`config.mk`:
```
export PLATFORM = ihp-sg13g2
export DESIGN_NAME = alu_issue_rs
export DESIGN_NICKNAME = d
export VERILOG_FILES = /design/src/rtl/alu_issue_rs.sv
export SDC_FILE = /design/constraint.sdc
export NUM_CORES = 1
export LEC_CHECK = 0
export BUFFER_PORTS_ARGS = -buffer_cell sg13g2_buf_2
export CAP_MARGIN = 40
export CORE_MARGIN = 18
export CORE_UTILIZATION = 60
export DETAILED_ROUTE_END_ITERATION = 7
export PLACE_DENSITY = 0.91
export SYNTH_ARGS = -nofsm -noshare
export SYNTH_HDL_FRONTEND = slang
export SYNTH_SLANG_ARGS = --single-unit
```
`constraint.sdc`:
```
create_clock -name clk -period 10.1 [get_ports clk]
set_input_delay 1.515 -clock clk [delete_from_list [all_inputs] [get_ports clk]]
set_output_delay 1.515 -clock clk [all_outputs]
set_load 0.01 [all_outputs]
```
`src/rtl/alu_issue_rs.sv`:
```
// alu_issue_rs -- reservation station and issue scheduler for the integer ALU.
//
// Holds up to ENTRIES dispatched ALU micro-ops, captures missing operands
// from the common data bus (CDB), and each cycle issues the oldest entry whose
// operands are both ready onto registered issue_* outputs. ROB tag 0 means
// "no tag": a zero operand tag marks the value as present, and issue_des = 0
// marks an idle issue slot.
//
// Parameters:
//   ENTRIES  number of station entries (2..8)
//   TAG_W    ROB tag width
//
// Ports:
//   clk, rst            clock (posedge) and asynchronous active-high reset
//   flush               synchronous clear of every entry; overrides dispatch/CDB
//   disp_*              dispatch request/payload; disp_ready = station not full
//   cdb_valid/tag/value result broadcast used for operand capture and wakeup
//   issue_*             registered micro-op presented to the ALU (all 0 = idle)
//   count               number of occupied entries
//
// Build option:
//   ALU_ISSUE_RS_BYPASS_EN  when defined, an entry whose only missing operands
//                           match the current CDB tag issues in that same cycle
//                           with cdb_value forwarded into the operand.
module alu_issue_rs #(
   parameter int ENTRIES = 4,
   parameter int TAG_W   = 3
) (
   input  logic                       clk,
   input  logic                       rst,
   input  logic                       flush,
   input  logic                       disp_valid,
   output logic                       disp_ready,
   input  logic [4:0]                 disp_op,
   input  logic                       disp_is_branch,
   input  logic [TAG_W-1:0]           disp_des,
   input  logic [31:0]                disp_v1,
   input  logic [TAG_W-1:0]           disp_q1,
   input  logic [31:0]                disp_v2,
   input  logic [TAG_W-1:0]           disp_q2,
   input  logic                       cdb_valid,
   input  logic [TAG_W-1:0]           cdb_tag,
   input  logic [31:0]                cdb_value,
   output logic [4:0]                 issue_op,
   output logic [31:0]                issue_v1,
   output logic [31:0]                issue_v2,
   output logic [TAG_W-1:0]           issue_des,
   output logic                       issue_is_branch,
   output logic [$clog2(ENTRIES):0]   count
);

   localparam int IDX_W = $clog2(ENTRIES);
   localparam int CNT_W = $clog2(ENTRIES) + 1;

   logic [ENTRIES-1:0] valid;
   logic [4:0]         e_op  [ENTRIES];
   logic               e_br  [ENTRIES];
   logic [TAG_W-1:0]   e_des [ENTRIES];
   logic [31:0]        e_v1  [ENTRIES];
   logic [31:0]        e_v2  [ENTRIES];
   logic [TAG_W-1:0]   e_q1  [ENTRIES];
   logic [TAG_W-1:0]   e_q2  [ENTRIES];
   // age[i][j] = 1 means entry j is older than entry i
   logic [ENTRIES-1:0] age   [ENTRIES];

   logic [ENTRIES-1:0] rdy;
   logic [ENTRIES-1:0] sel_oh;
   logic [31:0]        op1   [ENTRIES];
   logic [31:0]        op2   [ENTRIES];
   logic               sel_any;
   logic [IDX_W-1:0]   sel_idx;
   logic [IDX_W-1:0]   alloc_idx;
   logic               free_found;
   logic               full;
   logic               alloc;
   logic               d_hit1;
   logic               d_hit2;

   always_comb begin
      rdy = '0;
      for (int unsigned i = 0; i < ENTRIES; i++) begin
         op1[i] = e_v1[i];
         op2[i] = e_v2[i];
`ifdef ALU_ISSUE_RS_BYPASS_EN
         if (cdb_valid && e_q1[i] != '0 && e_q1[i] == cdb_tag) op1[i] = cdb_value;
         if (cdb_valid && e_q2[i] != '0 && e_q2[i] == cdb_tag) op2[i] = cdb_value;
         rdy[i] = valid[i]
                  && (e_q1[i] == '0 || (cdb_valid && e_q1[i] == cdb_tag))
                  && (e_q2[i] == '0 || (cdb_valid && e_q2[i] == cdb_tag));
`else
         rdy[i] = valid[i] && e_q1[i] == '0 && e_q2[i] == '0;
`endif
      end

      // An entry is the oldest ready one when no ready entry is older than it.
      sel_oh  = '0;
      sel_any = 1'b0;
      sel_idx = '0;
      for (int unsigned i = 0; i < ENTRIES; i++) begin
         if (rdy[i] && (age[i] & rdy) == '0) begin
            sel_oh[i] = 1'b1;
            sel_any   = 1'b1;
            sel_idx   = IDX_W'(i);
         end
      end

      alloc_idx  = '0;
      free_found = 1'b0;
      for (int unsigned i = 0; i < ENTRIES; i++) begin
         if (!valid[i] && !free_found) begin
            alloc_idx  = IDX_W'(i);
            free_found = 1'b1;
         end
      end

      full   = &valid;
      alloc  = disp_valid && !full && !flush;
      d_hit1 = cdb_valid && disp_q1 != '0 && disp_q1 == cdb_tag;
      d_hit2 = cdb_valid && disp_q2 != '0 && disp_q2 == cdb_tag;
   end

   assign disp_ready = !full;

   always_ff @(posedge clk or posedge rst) begin
      if (rst) begin
         valid           <= '0;
         count           <= '0;
         issue_op        <= '0;
         issue_v1        <= '0;
         issue_v2        <= '0;
         issue_des       <= '0;
         issue_is_branch <= 1'b0;
         for (int unsigned i = 0; i < ENTRIES; i++) begin
            age[i]   <= '0;
            e_op[i]  <= '0;
            e_br[i]  <= 1'b0;
            e_des[i] <= '0;
            e_v1[i]  <= '0;
            e_v2[i]  <= '0;
            e_q1[i]  <= '0;
            e_q2[i]  <= '0;
         end
      end else if (flush) begin
         valid           <= '0;
         count           <= '0;
         issue_op        <= '0;
         issue_v1        <= '0;
         issue_v2        <= '0;
         issue_des       <= '0;
         issue_is_branch <= 1'b0;
         for (int unsigned i = 0; i < ENTRIES; i++) age[i] <= '0;
      end else begin
         for (int unsigned i = 0; i < ENTRIES; i++) begin
            if (alloc && alloc_idx == IDX_W'(i)) begin
               valid[i] <= 1'b1;
               e_op[i]  <= disp_op;
               e_br[i]  <= disp_is_branch;
               e_des[i] <= disp_des;
               e_v1[i]  <= d_hit1 ? cdb_value : disp_v1;
               e_q1[i]  <= d_hit1 ? '0 : disp_q1;
               e_v2[i]  <= d_hit2 ? cdb_value : disp_v2;
               e_q2[i]  <= d_hit2 ? '0 : disp_q2;
               // New entry is younger than everything staying in the station.
               age[i]   <= valid & ~sel_oh;
            end else begin
               if (sel_oh[i]) begin
                  valid[i] <= 1'b0;
                  age[i]   <= '0;
               end else begin
                  age[i]   <= age[i] & ~sel_oh;
               end
               if (valid[i] && cdb_valid && e_q1[i] != '0 && e_q1[i] == cdb_tag) begin
                  e_v1[i] <= cdb_value;
                  e_q1[i] <= '0;
               end
               if (valid[i] && cdb_valid && e_q2[i] != '0 && e_q2[i] == cdb_tag) begin
                  e_v2[i] <= cdb_value;
                  e_q2[i] <= '0;
               end
            end
         end

         if (sel_any) begin
            issue_op        <= e_op[sel_idx];
            issue_v1        <= op1[sel_idx];
            issue_v2        <= op2[sel_idx];
            issue_des       <= e_des[sel_idx];
            issue_is_branch <= e_br[sel_idx];
         end else begin
            issue_op        <= '0;
            issue_v1        <= '0;
            issue_v2        <= '0;
            issue_des       <= '0;
            issue_is_branch <= 1'b0;
         end

         case ({alloc, sel_any})
            2'b10:   count <= count + CNT_W'(1);
            2'b01:   count <= count - CNT_W'(1);
            default: count <= count;
         endcase
      end
   end

endmodule

```
`ihp-sg13g2_excerpts/config.mk`:
```
# From ihp-sg13g2/config.mk (excerpt)
# The design's config.mk overrides what is set with ?=.
export DONT_USE_CELLS += \
sg13g2_lgcp_1 \
sg13g2_sighold \
sg13g2_slgcp_1 \
sg13g2_dfrbp_2
export IO_PLACER_V ?= Metal2
export IO_PLACER_H ?= Metal3
export CORE_MARGIN ?= 17.5
export PLACE_DENSITY ?= 0.65
export MIN_ROUTING_LAYER    ?= Metal2
export MAX_ROUTING_LAYER    ?= Metal5
```
`ihp-sg13g2_excerpts/tech.lef`:
```
# From ihp-sg13g2/lef/sg13g2_tech.lef (excerpt)
LAYER Metal2
  TYPE ROUTING ;
  DIRECTION VERTICAL ;
  PITCH 0.48 ;
  WIDTH 0.20 ;
END Metal2
LAYER Metal3
  TYPE ROUTING ;
  DIRECTION HORIZONTAL ;
  PITCH 0.42 ;
  WIDTH 0.20 ;
END Metal3
LAYER Metal4
  TYPE ROUTING ;
  DIRECTION VERTICAL ;
  PITCH 0.48 ;
  WIDTH 0.20 ;
END Metal4
LAYER Metal5
  TYPE ROUTING ;
  DIRECTION HORIZONTAL ;
  PITCH 0.42 ;
  WIDTH 0.20 ;
END Metal5
# From ihp-sg13g2/lef/sg13g2_stdcell.lef (excerpt)
SITE CoreSite
  CLASS CORE ;
  SIZE 0.48 BY 3.78 ;
END CoreSite
```
`ihp-sg13g2_excerpts/setRC.tcl`:
```
# From ihp-sg13g2/setRC.tcl (excerpt)
# kohm/um and pF/um, for estimates until the routed wires are extracted.
set_layer_rc -layer Metal2 -resistance 2.53519E-03 -capacitance 1.69121E-04
set_layer_rc -layer Metal3 -resistance 1.54329E-03 -capacitance 1.82832E-04
set_layer_rc -layer Metal4 -resistance 6.31424E-04 -capacitance 1.66454E-04
set_layer_rc -layer Metal5 -resistance 6.84051E-04 -capacitance 8.57431E-05
set_wire_rc -signal -resistance 2.07259E-03 -capacitance 1.73072E-04
set_wire_rc -clock -resistance 2.48603E-03 -capacitance 1.44812E-04
```
`ihp-sg13g2_excerpts/cells.lib`:
```
/* Excerpt of the cell library that the flow read, with its values unchanged. It holds, for a
   selection of cell families, the type with the most instances after synthesis of run 1. Some cells
   of the worst setup path after synthesis of run 1 are included. Delay tables are given for some
   arcs of that path, cut to the rows and columns near its slews and loads. Of an arc's conditions,
   only those that set its delay on the path are kept. Everything else is left out. */
/* ihp-sg13g2/lib/sg13g2_stdcell_typ_1p20V_25C.lib */
library (sg13g2_stdcell_typ_1p20V_25C) {
  delay_model : table_lookup;
  capacitive_load_unit (1,pf);
  leakage_power_unit : "1pW";
  time_unit : "1ns";
  voltage_unit : "1V";
  nom_temperature : 25;
  nom_voltage : 1.2;
  operating_conditions (sg13g2_stdcell_typ_1p20V_25C) {
    process : 1;
    temperature : 25;
    voltage : 1.2;
  }
  lu_table_template (TIMING_DELAY_7x7ds1) {
    variable_1 : input_net_transition;
    variable_2 : total_output_net_capacitance;
  }
  cell (sg13g2_a21oi_1) {
    area : 9.072;
    pin (Y) {
      direction : "output";
      function : "!((A1*A2)+B1)";
      timing () {
        related_pin : "A2";
        timing_sense : negative_unate;
        timing_type : combinational;
        cell_fall (TIMING_DELAY_7x7ds1) {
          index_1 ("0.0186, 0.0966");
          index_2 ("0.001, 0.0234, 0.039");
          values ( \
            "0.0437264, 0.138243, 0.202253", \
            "0.0725252, 0.175583, 0.240124" \
          );
        }
      }
    }
    pin (A1) {
      direction : "input";
      capacitance : 0.00301392;
    }
    pin (A2) {
      direction : "input";
      capacitance : 0.00304949;
    }
    pin (B1) {
      direction : "input";
      capacitance : 0.00287829;
    }
  }
  cell (sg13g2_a221oi_1) {
    area : 14.5152;
    pin (Y) {
      direction : "output";
      function : "!((A1*A2)+(B1*B2)+C1)";
      timing () {
        related_pin : "B1";
        timing_sense : negative_unate;
        timing_type : combinational;
        when : "(A1 * !A2 * B2 * !C1)";
        cell_rise (TIMING_DELAY_7x7ds1) {
          index_1 ("0.0186, 0.0966");
          index_2 ("0.001, 0.0234");
          values ( \
            "0.0954356, 0.296232", \
            "0.122105, 0.32595" \
          );
        }
      }
    }
    pin (A1) {
      direction : "input";
      capacitance : 0.00296655;
    }
    pin (A2) {
      direction : "input";
      capacitance : 0.00300247;
    }
    pin (B1) {
      direction : "input";
      capacitance : 0.00292453;
    }
    pin (B2) {
      direction : "input";
      capacitance : 0.00302059;
    }
    pin (C1) {
      direction : "input";
      capacitance : 0.0028559;
    }
  }
  cell (sg13g2_and2_1) {
    area : 9.072;
    pin (X) {
      direction : "output";
      function : "(A*B)";
      timing () {
        related_pin : "A";
        timing_sense : positive_unate;
        timing_type : combinational;
        cell_fall (TIMING_DELAY_7x7ds1) {
          index_1 ("0.0186, 0.0966");
          index_2 ("0.001, 0.0234");
          values ( \
            "0.0563805, 0.112298", \
            "0.0899375, 0.147249" \
          );
        }
      }
    }
    pin (A) {
      direction : "input";
      capacitance : 0.00254256;
    }
    pin (B) {
      direction : "input";
      capacitance : 0.00253612;
    }
  }
  cell (sg13g2_buf_2) {
    area : 9.072;
    pin (X) {
      direction : "output";
      function : "A";
      timing () {
        related_pin : "A";
        timing_sense : positive_unate;
        timing_type : combinational;
        cell_rise (TIMING_DELAY_7x7ds1) {
          index_1 ("0.0186, 0.0966");
          index_2 ("0.001, 0.0468, 0.078");
          values ( \
            "0.0560683, 0.126202, 0.169967", \
            "0.0935084, 0.164723, 0.20844" \
          );
        }
      }
    }
    pin (A) {
      direction : "input";
      capacitance : 0.00261926;
    }
  }
  cell (sg13g2_buf_4) {
    area : 14.5152;
    pin (X) {
      direction : "output";
      function : "A";
      timing () {
        related_pin : "A";
        timing_sense : positive_unate;
        timing_type : combinational;
        cell_rise (TIMING_DELAY_7x7ds1) {
          index_1 ("0.0186, 0.0966");
          index_2 ("0.001, 0.0936, 0.156");
          values ( \
            "0.0708627, 0.146472, 0.190494", \
            "0.112562, 0.189354, 0.233147" \
          );
        }
      }
    }
    pin (A) {
      direction : "input";
      capacitance : 0.00370215;
    }
  }
  cell (sg13g2_dfrbpq_1) {
    area : 48.9888;
    cell_leakage_power : 510.516;
    pin (Q) {
      direction : "output";
      function : "IQ";
    }
    pin (CLK) {
      direction : "input";
      capacitance : 0.00276968;
    }
    pin (D) {
      direction : "input";
      capacitance : 0.00141962;
    }
    pin (RESET_B) {
      direction : "input";
      capacitance : 0.00508666;
    }
    ff (IQ,IQN) {
      clear : "RESET_B'";
      clocked_on : "CLK";
      next_state : "D";
    }
  }
  cell (sg13g2_inv_1) {
    area : 5.4432;
    cell_leakage_power : 63.0032;
    pin (Y) {
      direction : "output";
      function : "!(A)";
    }
    pin (A) {
      direction : "input";
      capacitance : 0.00286745;
    }
  }
  cell (sg13g2_mux2_1) {
    area : 18.144;
    cell_leakage_power : 246.339;
    pin (X) {
      direction : "output";
      function : "(!S*A0)+(S*A1)";
    }
    pin (A0) {
      direction : "input";
      capacitance : 0.00278055;
    }
    pin (A1) {
      direction : "input";
      capacitance : 0.00288461;
    }
    pin (S) {
      direction : "input";
      capacitance : 0.00505031;
    }
  }
  cell (sg13g2_nand2_1) {
    area : 7.2576;
    cell_leakage_power : 81.2456;
    pin (Y) {
      direction : "output";
      function : "!(A*B)";
    }
    pin (A) {
      direction : "input";
      capacitance : 0.00288593;
    }
    pin (B) {
      direction : "input";
      capacitance : 0.00297812;
    }
  }
  cell (sg13g2_nor2_1) {
    area : 7.2576;
    cell_leakage_power : 82.9235;
    pin (Y) {
      direction : "output";
      function : "!(A+B)";
    }
    pin (A) {
      direction : "input";
      capacitance : 0.00304068;
    }
    pin (B) {
      direction : "input";
      capacitance : 0.00291906;
    }
  }
  cell (sg13g2_or4_1) {
    area : 14.5152;
    pin (X) {
      direction : "output";
      function : "(A+B+C+D)";
      timing () {
        related_pin : "A";
        timing_sense : positive_unate;
        timing_type : combinational;
        cell_fall (TIMING_DELAY_7x7ds1) {
          index_1 ("0.0186, 0.0966, 0.174");
          index_2 ("0.001, 0.0234");
          values ( \
            "0.186325, 0.273292", \
            "0.21251, 0.299456", \
            "0.231399, 0.318971" \
          );
        }
      }
    }
    pin (A) {
      direction : "input";
      capacitance : 0.00258785;
    }
    pin (B) {
      direction : "input";
      capacitance : 0.00249715;
    }
    pin (C) {
      direction : "input";
      capacitance : 0.00246439;
    }
    pin (D) {
      direction : "input";
      capacitance : 0.00238229;
    }
  }
}
```
# Use of the excerpt's cells after synthesis of run 1
# synth_cells_by_type
lib_cell,count,total_area_um2
nor2_1,703,5102.1
dfrbpq_1,412,20183.4
mux2_1,182,3302.2
nand2_1,116,841.9
inv_1,109,593.3
buf_2,97,880.0
a221oi_1,65,943.5
a21oi_1,34,308.4
buf_4,33,479.0
and2_1,10,90.7
or4_1,6,87.1
types not in the excerpt (25),563,6145.0
all cells,2330,38956.6

# Cell delays on the worst setup path before layout of run 1
# Ideal clock, no wire load.
# synth_launch
path_type,input to register
port_arrival_ns,1.5150
# synth_path_arcs
lib_cell,pins,edge_in_out,in_slew_ns,load_pF,arc_delay_ns
buf_2,A->X,rise->rise,0.0000,0.0150,0.0685
buf_4,A->X,rise->rise,0.0415,0.0338,0.1100
buf_4,A->X,rise->rise,0.0510,0.0362,0.1171
a21oi_1,A2->Y,rise->fall,0.0535,0.0026,0.0635
or4_1,A->X,fall->fall,0.0429,0.0026,0.2006
buf_2,A->X,fall->fall,0.0408,0.0144,0.0894
and2_1,A->X,fall->fall,0.0357,0.0026,0.0677
buf_2,A->X,fall->fall,0.0212,0.0136,0.0792
buf_2,A->X,fall->fall,0.0340,0.0293,0.1064
a221oi_1,B1->Y,fall->rise,0.0570,0.0014,0.1123
# synth_capture
arrival_ns,2.5298
t_required_ns,9.9621
path_slack_ns,7.4323

==> impl_metrics.yaml, run 1 <==
timing:
  worst_pin_slew_ps: 807
  finalSetupTns_ps: 0
  setup_viol: 0
  min_period_ps: 3520
  report.final.slew_viol_count: 0
  drv_fanout: 0
  whs_ps: 292
  skew_ps: 19.8
  final.period_utilization_pct: 34.9
  hold_viol_final: 0
  fmax_ghz: 0.284
  fin_ws_ps: 6580
  relSlewSlack_pct: 67.8
  rsz0062_at_grt: "false"
final_layout:
  final_cell_mix: "703 x nor2_1, 412 x dfrbpq_1, 250 x buf_1, 205 x nor3_1, 195 x buf_2"
  final_common_cell: "nor2_1"
  final_cells: 2608
  utilization_pct: 66.3
  drive_above_1_share_pct: 13.9
  fill_cells: 2845
  synthToLayoutAreaGrowth_pct: 9.64
  final_cell_area_sq_um: 42700
  antenna_cells: 0
  layout.nets: 2724
clock_network:
  cts_hold_buffers: 0
  cts_tree: "built"
  cts_max_level: 3
  cts_root_buffer: "buf_8"
  worstSkewPairLatency_ps: 340
  numCtsBuffers: 61
  clock_path_buffers: 3
  cts_resized: 0
  cts_sinks: 412
  cts_setup_buffers: 0
  clkSlewWorstSetupHoldPaths_ps: 30
floorplan:
  core-area_sq_um: 64400
  ioPinCount: 196
  die-height_um: 291
  nWellTaps: 0
  start_util_pct: 60.5
  dieWidth_um: 291
  rows: 67
  dieArea_sq_um: 84600
synth:
  synth_top_area_share_pct: 51.8
  synth.avg_cell_area_sq_um: 16.7
  ys_ff_latch: 412
  synthCells: 2330
  ys_warn_count: 1
  synth_cell_types: 36
  seq_area_frac_synth_pct: 51.8
  syn_nets: 2449
  netlist_area_sq_um: 39000
  synthTopCellsByArea: "dfrbpq_1 52%, nor2_1 13%, mux2_1 8.5%, nor3_1 4.8%, a221oi_1 2.4%"
  yosys.area.top_type: "dfrbpq_1"
worst_setup_path:
  crit_fanout: 8
  critPathTopFamily: "simple AND/OR/NAND/NOR gates"
  worstSetupPathType: "input port to register"
  crit_path_start_kind: "input port"
  end_kind: "register"
  critical_path.cell_chain: "buf_2 > nand2b_1 > nor4_1 > or2_1 > buf_1 > buf_1 > buf_1 > nor2_1 > nor3_1"
  path_buf_inv: 4
  cp_slowest_stage_delay_ps: 660
  cp_slowest_cell: "nor4_1"
  crit_top_cell: "buf_1"
  required_ps: 10300
  cp.arrival_ps: 3720
grt:
  grt_overflow_total: 0
  grt_pass1_wl_um: 132000
  grt_pass1_vias: 17721
  antenna_found_initial: 0
  grt_most_used_layer: "Metal2"
  grt_util_metal2_pct: 33.4
  metal4_usage_pct: 0.843
  grt_util_all_layers_pct: 13.2
  grt_max_degree: 9
  gr-usage-metal3_pct: 20.0
placement:
  dp_slack_ps: 6370
  numPortBuffers: 195
  dp.final_hpwl_um: 66700
  postPlaceCellArea_sq_um: 39900
  dp.cells: 2542
  gp_congestion: 0.536
pwr:
  power.density_nw_per_um2: 109
  peakVddDrop_v: 0.00135
  finalPower_mw: 4.64
  p_leak_nw: 1680
routing:
  drt_iter0_markers: 1498
  routed_via_density: 6.94
  dr.pass1.iters: 6
  dr_total_vias: 18094
  wire_per_inst_um: 33.6
  drc: 0
  drt-total-wl_um: 87500
  detail-route-antenna-nets: 0
min_path:
  hold_class: "register to register"
flow_run:
  cap_violations: 0
outcome:
  status: "complete, no violations"
synth_stat cells:
master and number:
nor2b_1 10, nor4_1 2, or2_1 6, or4_1 6, dfrbpq_1 412, a22oi_1 10, nand3b_1 15, nand4_1 14
nor2_1 703, buf_2 97, and2_1 10, xor2_1 14, a221oi_1 65, buf_16 11, mux2_1 182, buf_8 4
nand2_1 116, inv_1 109, buf_4 33, nor2b_2 1, a21oi_1 34, and4_1 7, buf_1 88, nor4_2 3
nor2_2 33, o21ai_1 40, xnor2_1 8, a21oi_2 57, nand3_1 11, nor3_2 6, or2_2 1, nand2b_2 1
nand2b_1 11, nor3_1 205, or3_1 3, a21o_1 2
layout make-up:
cell class	instances	area [sq um]	area share (%)
Multi-Input combinational cell	1576	15600	36.5
Clock buffer	65	2750	6.44
Timing Repair Buffer	445	3580	8.39
Sequential cell	412	20200	47.3
Clock inverter	1	10.9	0.0255
Inverter	109	593	1.39
flip-flops by register name (all words and copies together) (netlist names):
register / count
issue_v1: 32
valid: 4
age: 16
count: 3
issue_des: 3
e_v2: 128
issue_op: 5
issue_v2: 32
e_q2: 12
issue_is_branch: 1
e_q1: 12
e_des: 12
e_br: 4
e_op: 20
e_v1: 128
path summary, 6_finish.rpt:
path	startpoint	to	slack, ps	depth (start not counted)
setup reg to reg	e_q1[8]$_DFFE_PP0P_	issue_v2[11]$_DFF_PP0_	7080	12
setup / recovery	flush	e_v1[14]$_DFFE_PP0P_	6580	9
hold / removal	age[6]$_DFF_PP0_	age[6]$_DFF_PP0_	290	2
hold reg to reg	age[6]$_DFF_PP0_	age[6]$_DFF_PP0_	290	2
max in group asynchronous	rst	issue_is_branch$_DFF_PP0_	6870	9
min in group asynchronous	rst	issue_v2[10]$_DFF_PP0_	1520	2
tightest hold or removal path, delay by kind of cell, from the launching register on:
kind	cells	cell delay, ps
DFF	1	160
and+or+nand+nor	1	40
buffers and inverters	1	50
cells by family (layout without fill, tap and decap cells):
| group | Yosys count | in the layout | share of synthesized area (%) |
|---|---|---|---|
| flip-flops | 412 | 412 | 51.8 |
| XOR/XNOR | 22 | 22 | 0.820 |
| multiplexers | 182 | 182 | 8.48 |
| AND/OR/NAND/NOR | 1164 | 1164 | 24.1 |
| buffers and inverters | 342 | 620 | 8.17 |
| AO/OA/AOI/OAI | 208 | 208 | 6.61 |
routing by layer:
metal | share of wire, % | up-vias | wire length (um)
Metal5 | 0.61 | - | 536
Metal2 | 49 | 8544 | 42900
Metal1 | - | 8525 | -
Metal4 | 7.2 | 38 | 6290
Metal3 | 43 | 987 | 37800
power breakdown:
| part | total [mW] | switching (mW) | internal [mW] |
|---|---|---|---|
| sequential | 2.75 | 0.131 | 2.62 |
| clock | 1.34 | 0.475 | 0.866 |
| combinational | 0.544 | 0.287 | 0.257 |
Note: power is estimated with default switching activity, not from simulation.
==> run 2: changes to the inputs <==
--- a/config.mk
+++ b/config.mk
@@ -8,9 +8,9 @@
 export BUFFER_PORTS_ARGS = -buffer_cell sg13g2_buf_2
 export CAP_MARGIN = 40
 export CORE_MARGIN = 18
-export CORE_UTILIZATION = 60
+export CORE_UTILIZATION = 54
 export DETAILED_ROUTE_END_ITERATION = 7
-export PLACE_DENSITY = 0.91
+export PLACE_DENSITY = 0.86
 export SYNTH_ARGS = -nofsm -noshare
 export SYNTH_HDL_FRONTEND = slang
 export SYNTH_SLANG_ARGS = --single-unit
==> constraint.sdc (replaced) <==
create_clock -name clk -period 3.11 [get_ports clk]
set_input_delay 0.4665 -clock clk [delete_from_list [all_inputs] [get_ports clk]]
set_output_delay 0.4665 -clock clk [all_outputs]
set_load 0.01 [all_outputs]
==> run 2 against run 1 <==
Count of clock-buffer cells in the layout unchanged. Sequential share of layout area decreased by 0.16 points. Power rose to 3.2 times the previous value. Worst hold slack worse by 9.1 ps. Global-route usage fell by 1.1 points. Combinational power rose to 3.2 times the previous value. Highest routed layer unchanged. Final area rose by 0.34%. Clock power grew to 3.3 times the previous value. Core utilization decreased by 5.9 points.
==> impl_metrics.yaml, run 2 (synthesis results as in run 1) <==
routing:
  metal2_length_um: 43300
  wl_metal3_um: 37800
  dr_total_vias: 18061
  wl_metal4_um: 6870
  detail-route-antenna-nets: 0
  dr.pass1.iters: 5
  drt-total-wl_um: 88200
  drc: 0
  routed_via_density: 6.88
  wire_per_inst_um: 33.6
  drt_iter0_markers: 1365
timing:
  skew_ps: 18.0
  min_period_ps: 2350
  whs_ps: 282
  setup_viol: 0
  report.final.slew_viol_count: 0
  relSlewSlack_pct: 70.2
  fin_ws_ps: 758
  worst_pin_slew_ps: 748
  final.period_utilization_pct: 75.6
  fmax_ghz: 0.425
  hold_viol_final: 0
  finalSetupTns_ps: 0
  drv_fanout: 0
  rsz0062_at_grt: "false"
final_layout:
  final_common_cell: "nor2_1"
  synthToLayoutAreaGrowth_pct: 10.0
  top_regs: "e_v1 x128, e_v2 x128"
  layout.nets: 2740
  drive_above_1_share_pct: 14.1
  final_cell_mix: "703 x nor2_1, 412 x dfrbpq_1, 260 x buf_1, 205 x nor3_1, 200 x buf_2"
  fill_cells: 3447
  antenna_cells: 0
  utilization_pct: 60.4
grt:
  grt_pass1_wl_um: 133000
  grt_overflow_total: 0
  grt_pass1_vias: 17792
  grt_util_all_layers_pct: 12.1
  grt_max_degree: 9
  antenna_found_initial: 0
worst_setup_path:
  path_buf_inv: 3
  critical_path.cell_chain: "nor4_2 > and4_1 > nand4_1 > buf_1 > buf_1 > buf_1 > mux2_1 > mux2_1 > a21oi_1 > nor2_2"
  crit_path_start_kind: "register"
  critPathTopFamily: "simple AND/OR/NAND/NOR gates"
  required_ps: 3330
  cp_slowest_cell: "nand4_1"
  crit_top_cell: "buf_1"
  end_kind: "register"
  crit_fanout: 8
  cp_slowest_stage_delay_ps: 330
  worstSetupPathType: "register to register"
  cp.arrival_ps: 2570
floorplan:
  ioPinCount: 196
  rows: 70
  dieArea_sq_um: 92800
  die-height_um: 305
  start_util_pct: 54.9
  dieWidth_um: 305
  core-area_sq_um: 71000
  nWellTaps: 0
placement:
  gp_congestion: 0.550
  dp_slack_ps: 734
  numPortBuffers: 195
  dp.final_hpwl_um: 67000
clock_network:
  cts_setup_buffers: 0
  numCtsBuffers: 61
  cts_root_buffer: "buf_8"
  cts_sinks: 412
  worstSkewPairLatency_ps: 350
  cts_resized: 0
  clock_path_buffers: 3
  cts_tree: "built"
  clkSlewWorstSetupHoldPaths_ps: 30
  cts_hold_buffers: 0
  cts_max_level: 3
min_path:
  hold_class: "register to register"
pwr:
  power.density_nw_per_um2: 351
  p_leak_nw: 2070
  peakVddDrop_v: 0.00662
flow_run:
  cap_violations: 0
outcome:
  status: "complete, no violations"
## run 2: final cells by class
| class | count | area, sq um | share of cell area, % |
|---|---|---|---|
| multi-input combinational | 1576 | 15600 | 36.4 |
| inverter | 109 | 599 | 1.40 |
| timing repair buffer | 461 | 3720 | 8.69 |
| clock inverter | 1 | 10.9 | 0.0254 |
| sequential | 412 | 20200 | 47.1 |
| clock buffer | 65 | 2750 | 6.42 |
## run 2: path summary, 6_finish.rpt
check | start | end | slack, ps | cells past startpoint
setup / recovery | e_q1[8]$_DFFE_PP0P_ | issue_v2[20]$_DFF_PP0_ | 760 | 10
hold / removal | age[6]$_DFF_PP0_ | age[6]$_DFF_PP0_ | 280 | 2
setup reg to reg | e_q1[8]$_DFFE_PP0P_ | issue_v2[20]$_DFF_PP0_ | 760 | 10
hold reg to reg | age[6]$_DFF_PP0_ | age[6]$_DFF_PP0_ | 280 | 2
max in group asynchronous | rst | e_op[16]$_DFFE_PP0P_ | 1800 | 7
min in group asynchronous | rst | e_v2[115]$_DFFE_PP0P_ | 380 | 2
## run 2: per-layer routing
| layer | vias up | track usage, % | share of wire (%) |
|---|---|---|---|
| Metal1 | 8552 | - | - |
| Metal4 | 20 | 0.891 | 7.8 |
| Metal3 | 994 | 18.6 | 43 |
| Metal5 | - | 0.0478 | 0.28 |
| Metal2 | 8495 | 30.4 | 49 |
## run 2: metrics by stage
step	instance area, sq um	total power [mW]	std cells
global route	42900	15.4	2624
detailed placement	40100	10.7	2558
floorplan	39000	10.2	2330
finish	42900	15.0	2624
global placement	40100	10.5	2558
CTS	42900	15.0	2624
## run 2: where the power goes
group          total, mW  internal (mW)  switching [mW]
clock network       4.36           2.81            1.54
logic               1.76          0.838           0.923
registers           8.93           8.51           0.422
total               15.0           12.2            2.89
## run 2: worst min-delay path, cell delays in order (launching register included)
cell	delay [ps]
dfrbpq_1	160
inv_1	40
nor3_1	40
==> run 3: changes to the inputs <==
==> constraint.sdc (replaced) <==
create_clock -name clk -period 1.89 [get_ports clk]
set_input_delay 0.2835 -clock clk [delete_from_list [all_inputs] [get_ports clk]]
set_output_delay 0.2835 -clock clk [all_outputs]
set_load 0.01 [all_outputs]
==> run 3 against run 2 <==
Routed wire length increased by 2.4%. Worst setup slack lost 710 ps. Final area is 2.8% higher. Sequential power is 65% higher. Sequential share of layout area down 1.3 points. Register-to-register slack worse by 710 ps. Clock skew is 5.7 ps lower. Worst hold slack worse by 130 ps. Clock power up 64%. Flip-flop and latch count stayed put.
==> impl_metrics.yaml, run 3 (synthesis results as in run 1) <==
outcome:
  status: "complete, no violations"
pwr:
  p_sw_mw: 4.77
  internal-power_mw: 20.1
  power.share.combinational_pct: 12.0
  pwr-share-seq_pct: 59.2
  p_leak_nw: 2040
  pwr-share-clk_pct: 28.8
  power.density_nw_per_um2: 564
  peakVddDrop_v: 0.00884
  swShare_pct: 19.2
grt:
  grt_util_all_layers_pct: 12.4
  grt_pass1_wl_um: 136000
  grt_overflow_total: 0
  grt_max_degree: 9
  antenna_found_initial: 0
  grt_pass1_vias: 17880
routing:
  dr_total_vias: 18418
  routed_via_density: 6.84
  drt-total-wl_um: 90300
  wl_metal3_um: 39100
  drc: 0
  drt_iter0_markers: 1532
  detail-route-antenna-nets: 0
  dr.pass1.iters: 8
  metal2_length_um: 45100
  wire_per_inst_um: 33.5
  wl_metal4_um: 6110
flow_run:
  cap_violations: 0
timing:
  drv_fanout: 0
  fin_ws_ps: 44.6
  skew_ps: 12.3
  report.final.slew_viol_count: 0
  setup_viol: 0
  min_period_ps: 1850
  whs_ps: 149
  finalSetupTns_ps: 0
  worst_pin_slew_ps: 398
  hold_viol_final: 0
  fmax_ghz: 0.542
  final.period_utilization_pct: 97.6
  relSlewSlack_pct: 84.1
floorplan:
  nWellTaps: 0
  ioPinCount: 196
  dieWidth_um: 305
  dieArea_sq_um: 92800
  start_util_pct: 54.9
  core-area_sq_um: 71000
  rows: 70
  die-height_um: 305
final_layout:
  synthToLayoutAreaGrowth_pct: 13.1
  top_regs: "e_v1 x128, e_v2 x128"
  antenna_cells: 0
  layout.nets: 2809
  final_cell_mix: "703 x nor2_1, 412 x dfrbpq_1, 266 x buf_2, 211 x buf_1, 205 x nor3_1"
  fill_cells: 3320
  final_cell_area_sq_um: 44100
  drive_above_1_share_pct: 18.2
  final_cells: 2693
  seq_area_sq_um: 20200
  final_common_cell: "nor2_1"
  multi_input_area_sq_um: 15600
worst_setup_path:
  cp.arrival_ps: 2060
  reg2regPathDepth: 10
  cp_slowest_stage_delay_ps: 280
  crit_top_cell: "buf_2"
  critical_path.cell_chain: "or4_1 > nor4_2 > nand4_1 > buf_1 > and4_1 > or2_2 > buf_2 > buf_4 > buf_2 > a21oi_2"
  r2r_setup_slack_ps: 40
  end_kind: "register"
  required_ps: 2110
  worstSetupPathType: "register to register"
  r2r-start: "e_q1[2]$_DFFE_PP0P_"
  crit_path_start_kind: "register"
  r2r-end: "issue_op[4]$_DFF_PP0_"
  cp_slowest_cell: "or4_1"
  crit_fanout: 8
placement:
  dp_slack_ps: -3.01
  dp.final_hpwl_um: 69200
  gp_congestion: 0.545
  numPortBuffers: 195
  postPlaceCellArea_sq_um: 41200
  dp.cells: 2619
min_path:
  hold_class: "input port to register"
  hold_end: "e_v2[21]$_DFFE_PP0P_"
  min_from: "disp_v2[21]"
  hold_path_depth: 3
clock_network:
  cts_sinks: 412
  cts_max_level: 3
  worstSkewPairLatency_ps: 340
  cts_hold_buffers: 0
  clkSlewWorstSetupHoldPaths_ps: 30
  cts_tree: "built"
  clock_path_buffers: 3
  cts_root_buffer: "buf_8"
  numCtsBuffers: 61
==> run 3: changes by cell type in the layout (fill, tap and decap cells not counted), sizes merged <==
| cell | before | now |
|---|---|---|
| buf | 526 | 595 |
==> run 3: stage by stage <==
stage	util [%]	power (mW)
2_1_floorplan	-	16.8
3_3_place_gp	58.0	17.4
3_5_place_dp	58.0	17.6
4_1_cts	61.9	24.8
5_1_grt	62.1	25.5
6_report	62.1	24.9
==> run 3: area by class of cell <==
cell class | count | area share [%]
inverters | 109 | 1.38
repair buffers | 530 | 11.1
flip-flops and latches | 412 | 45.8
clock inverters | 1 | 0.0247
clock buffers | 65 | 6.25
multi-input cells | 1576 | 35.4
==> run 3: repair_timing <==
action / CTS / global route
cloned: 0 / 0
endpoints found under the setup margin: 3 / 62
resized for setup: 0 / 14
setup buffers: 1 / 7
pin swaps: 0 / 1
==> run 3: worst max path at each step <==
stage / startpoint / to / slack, ps / cells after the start
floorplan: e_q1[2]$_DFFE_PP0P_ / issue_v1[10]$_DFF_PP0_ / 330 / 12
global placement: e_q1[8]$_DFFE_PP0P_ / issue_v2[5]$_DFF_PP0_ / 50 / 9
detailed placement: e_q1[8]$_DFFE_PP0P_ / issue_v2[4]$_DFF_PP0_ / -3 / 9
CTS: e_q1[2]$_DFFE_PP0P_ / issue_v2[4]$_DFF_PP0_ / 8 / 10
global route: e_q1[2]$_DFFE_PP0P_ / issue_des[0]$_DFF_PP0_ / -40 / 9
finish: e_q1[2]$_DFFE_PP0P_ / issue_op[4]$_DFF_PP0_ / 40 / 10
==> run 3: power by group through the flow <==
stage                     Combinational (mW)  Sequential, mW  Clock (mW)
after floorplan                         2.29            14.5           0
after global placement                  2.73            14.7           0
after detailed placement                2.89            14.8           0
after CTS                               2.92            14.7        7.14
after global routing                    3.25            14.8        7.45
final                                   2.98            14.7        7.16
==> run 3: worst max-delay path, delay by kind of cell (launching register included) <==
family	cells	cell delay, ps
AND/OR/NAND/NOR	5	990
buffers and inverters	4	450
flip-flops	1	210
AO/OA/AOI/OAI	1	60
==> run 3: metal layers <==
metal / part of all wire (%) / global-route usage, %
Metal2: 50 / 31.3
Metal3: 43 / 19.1
Metal5: 0.076 / 0.0184
Metal4: 6.8 / 0.721
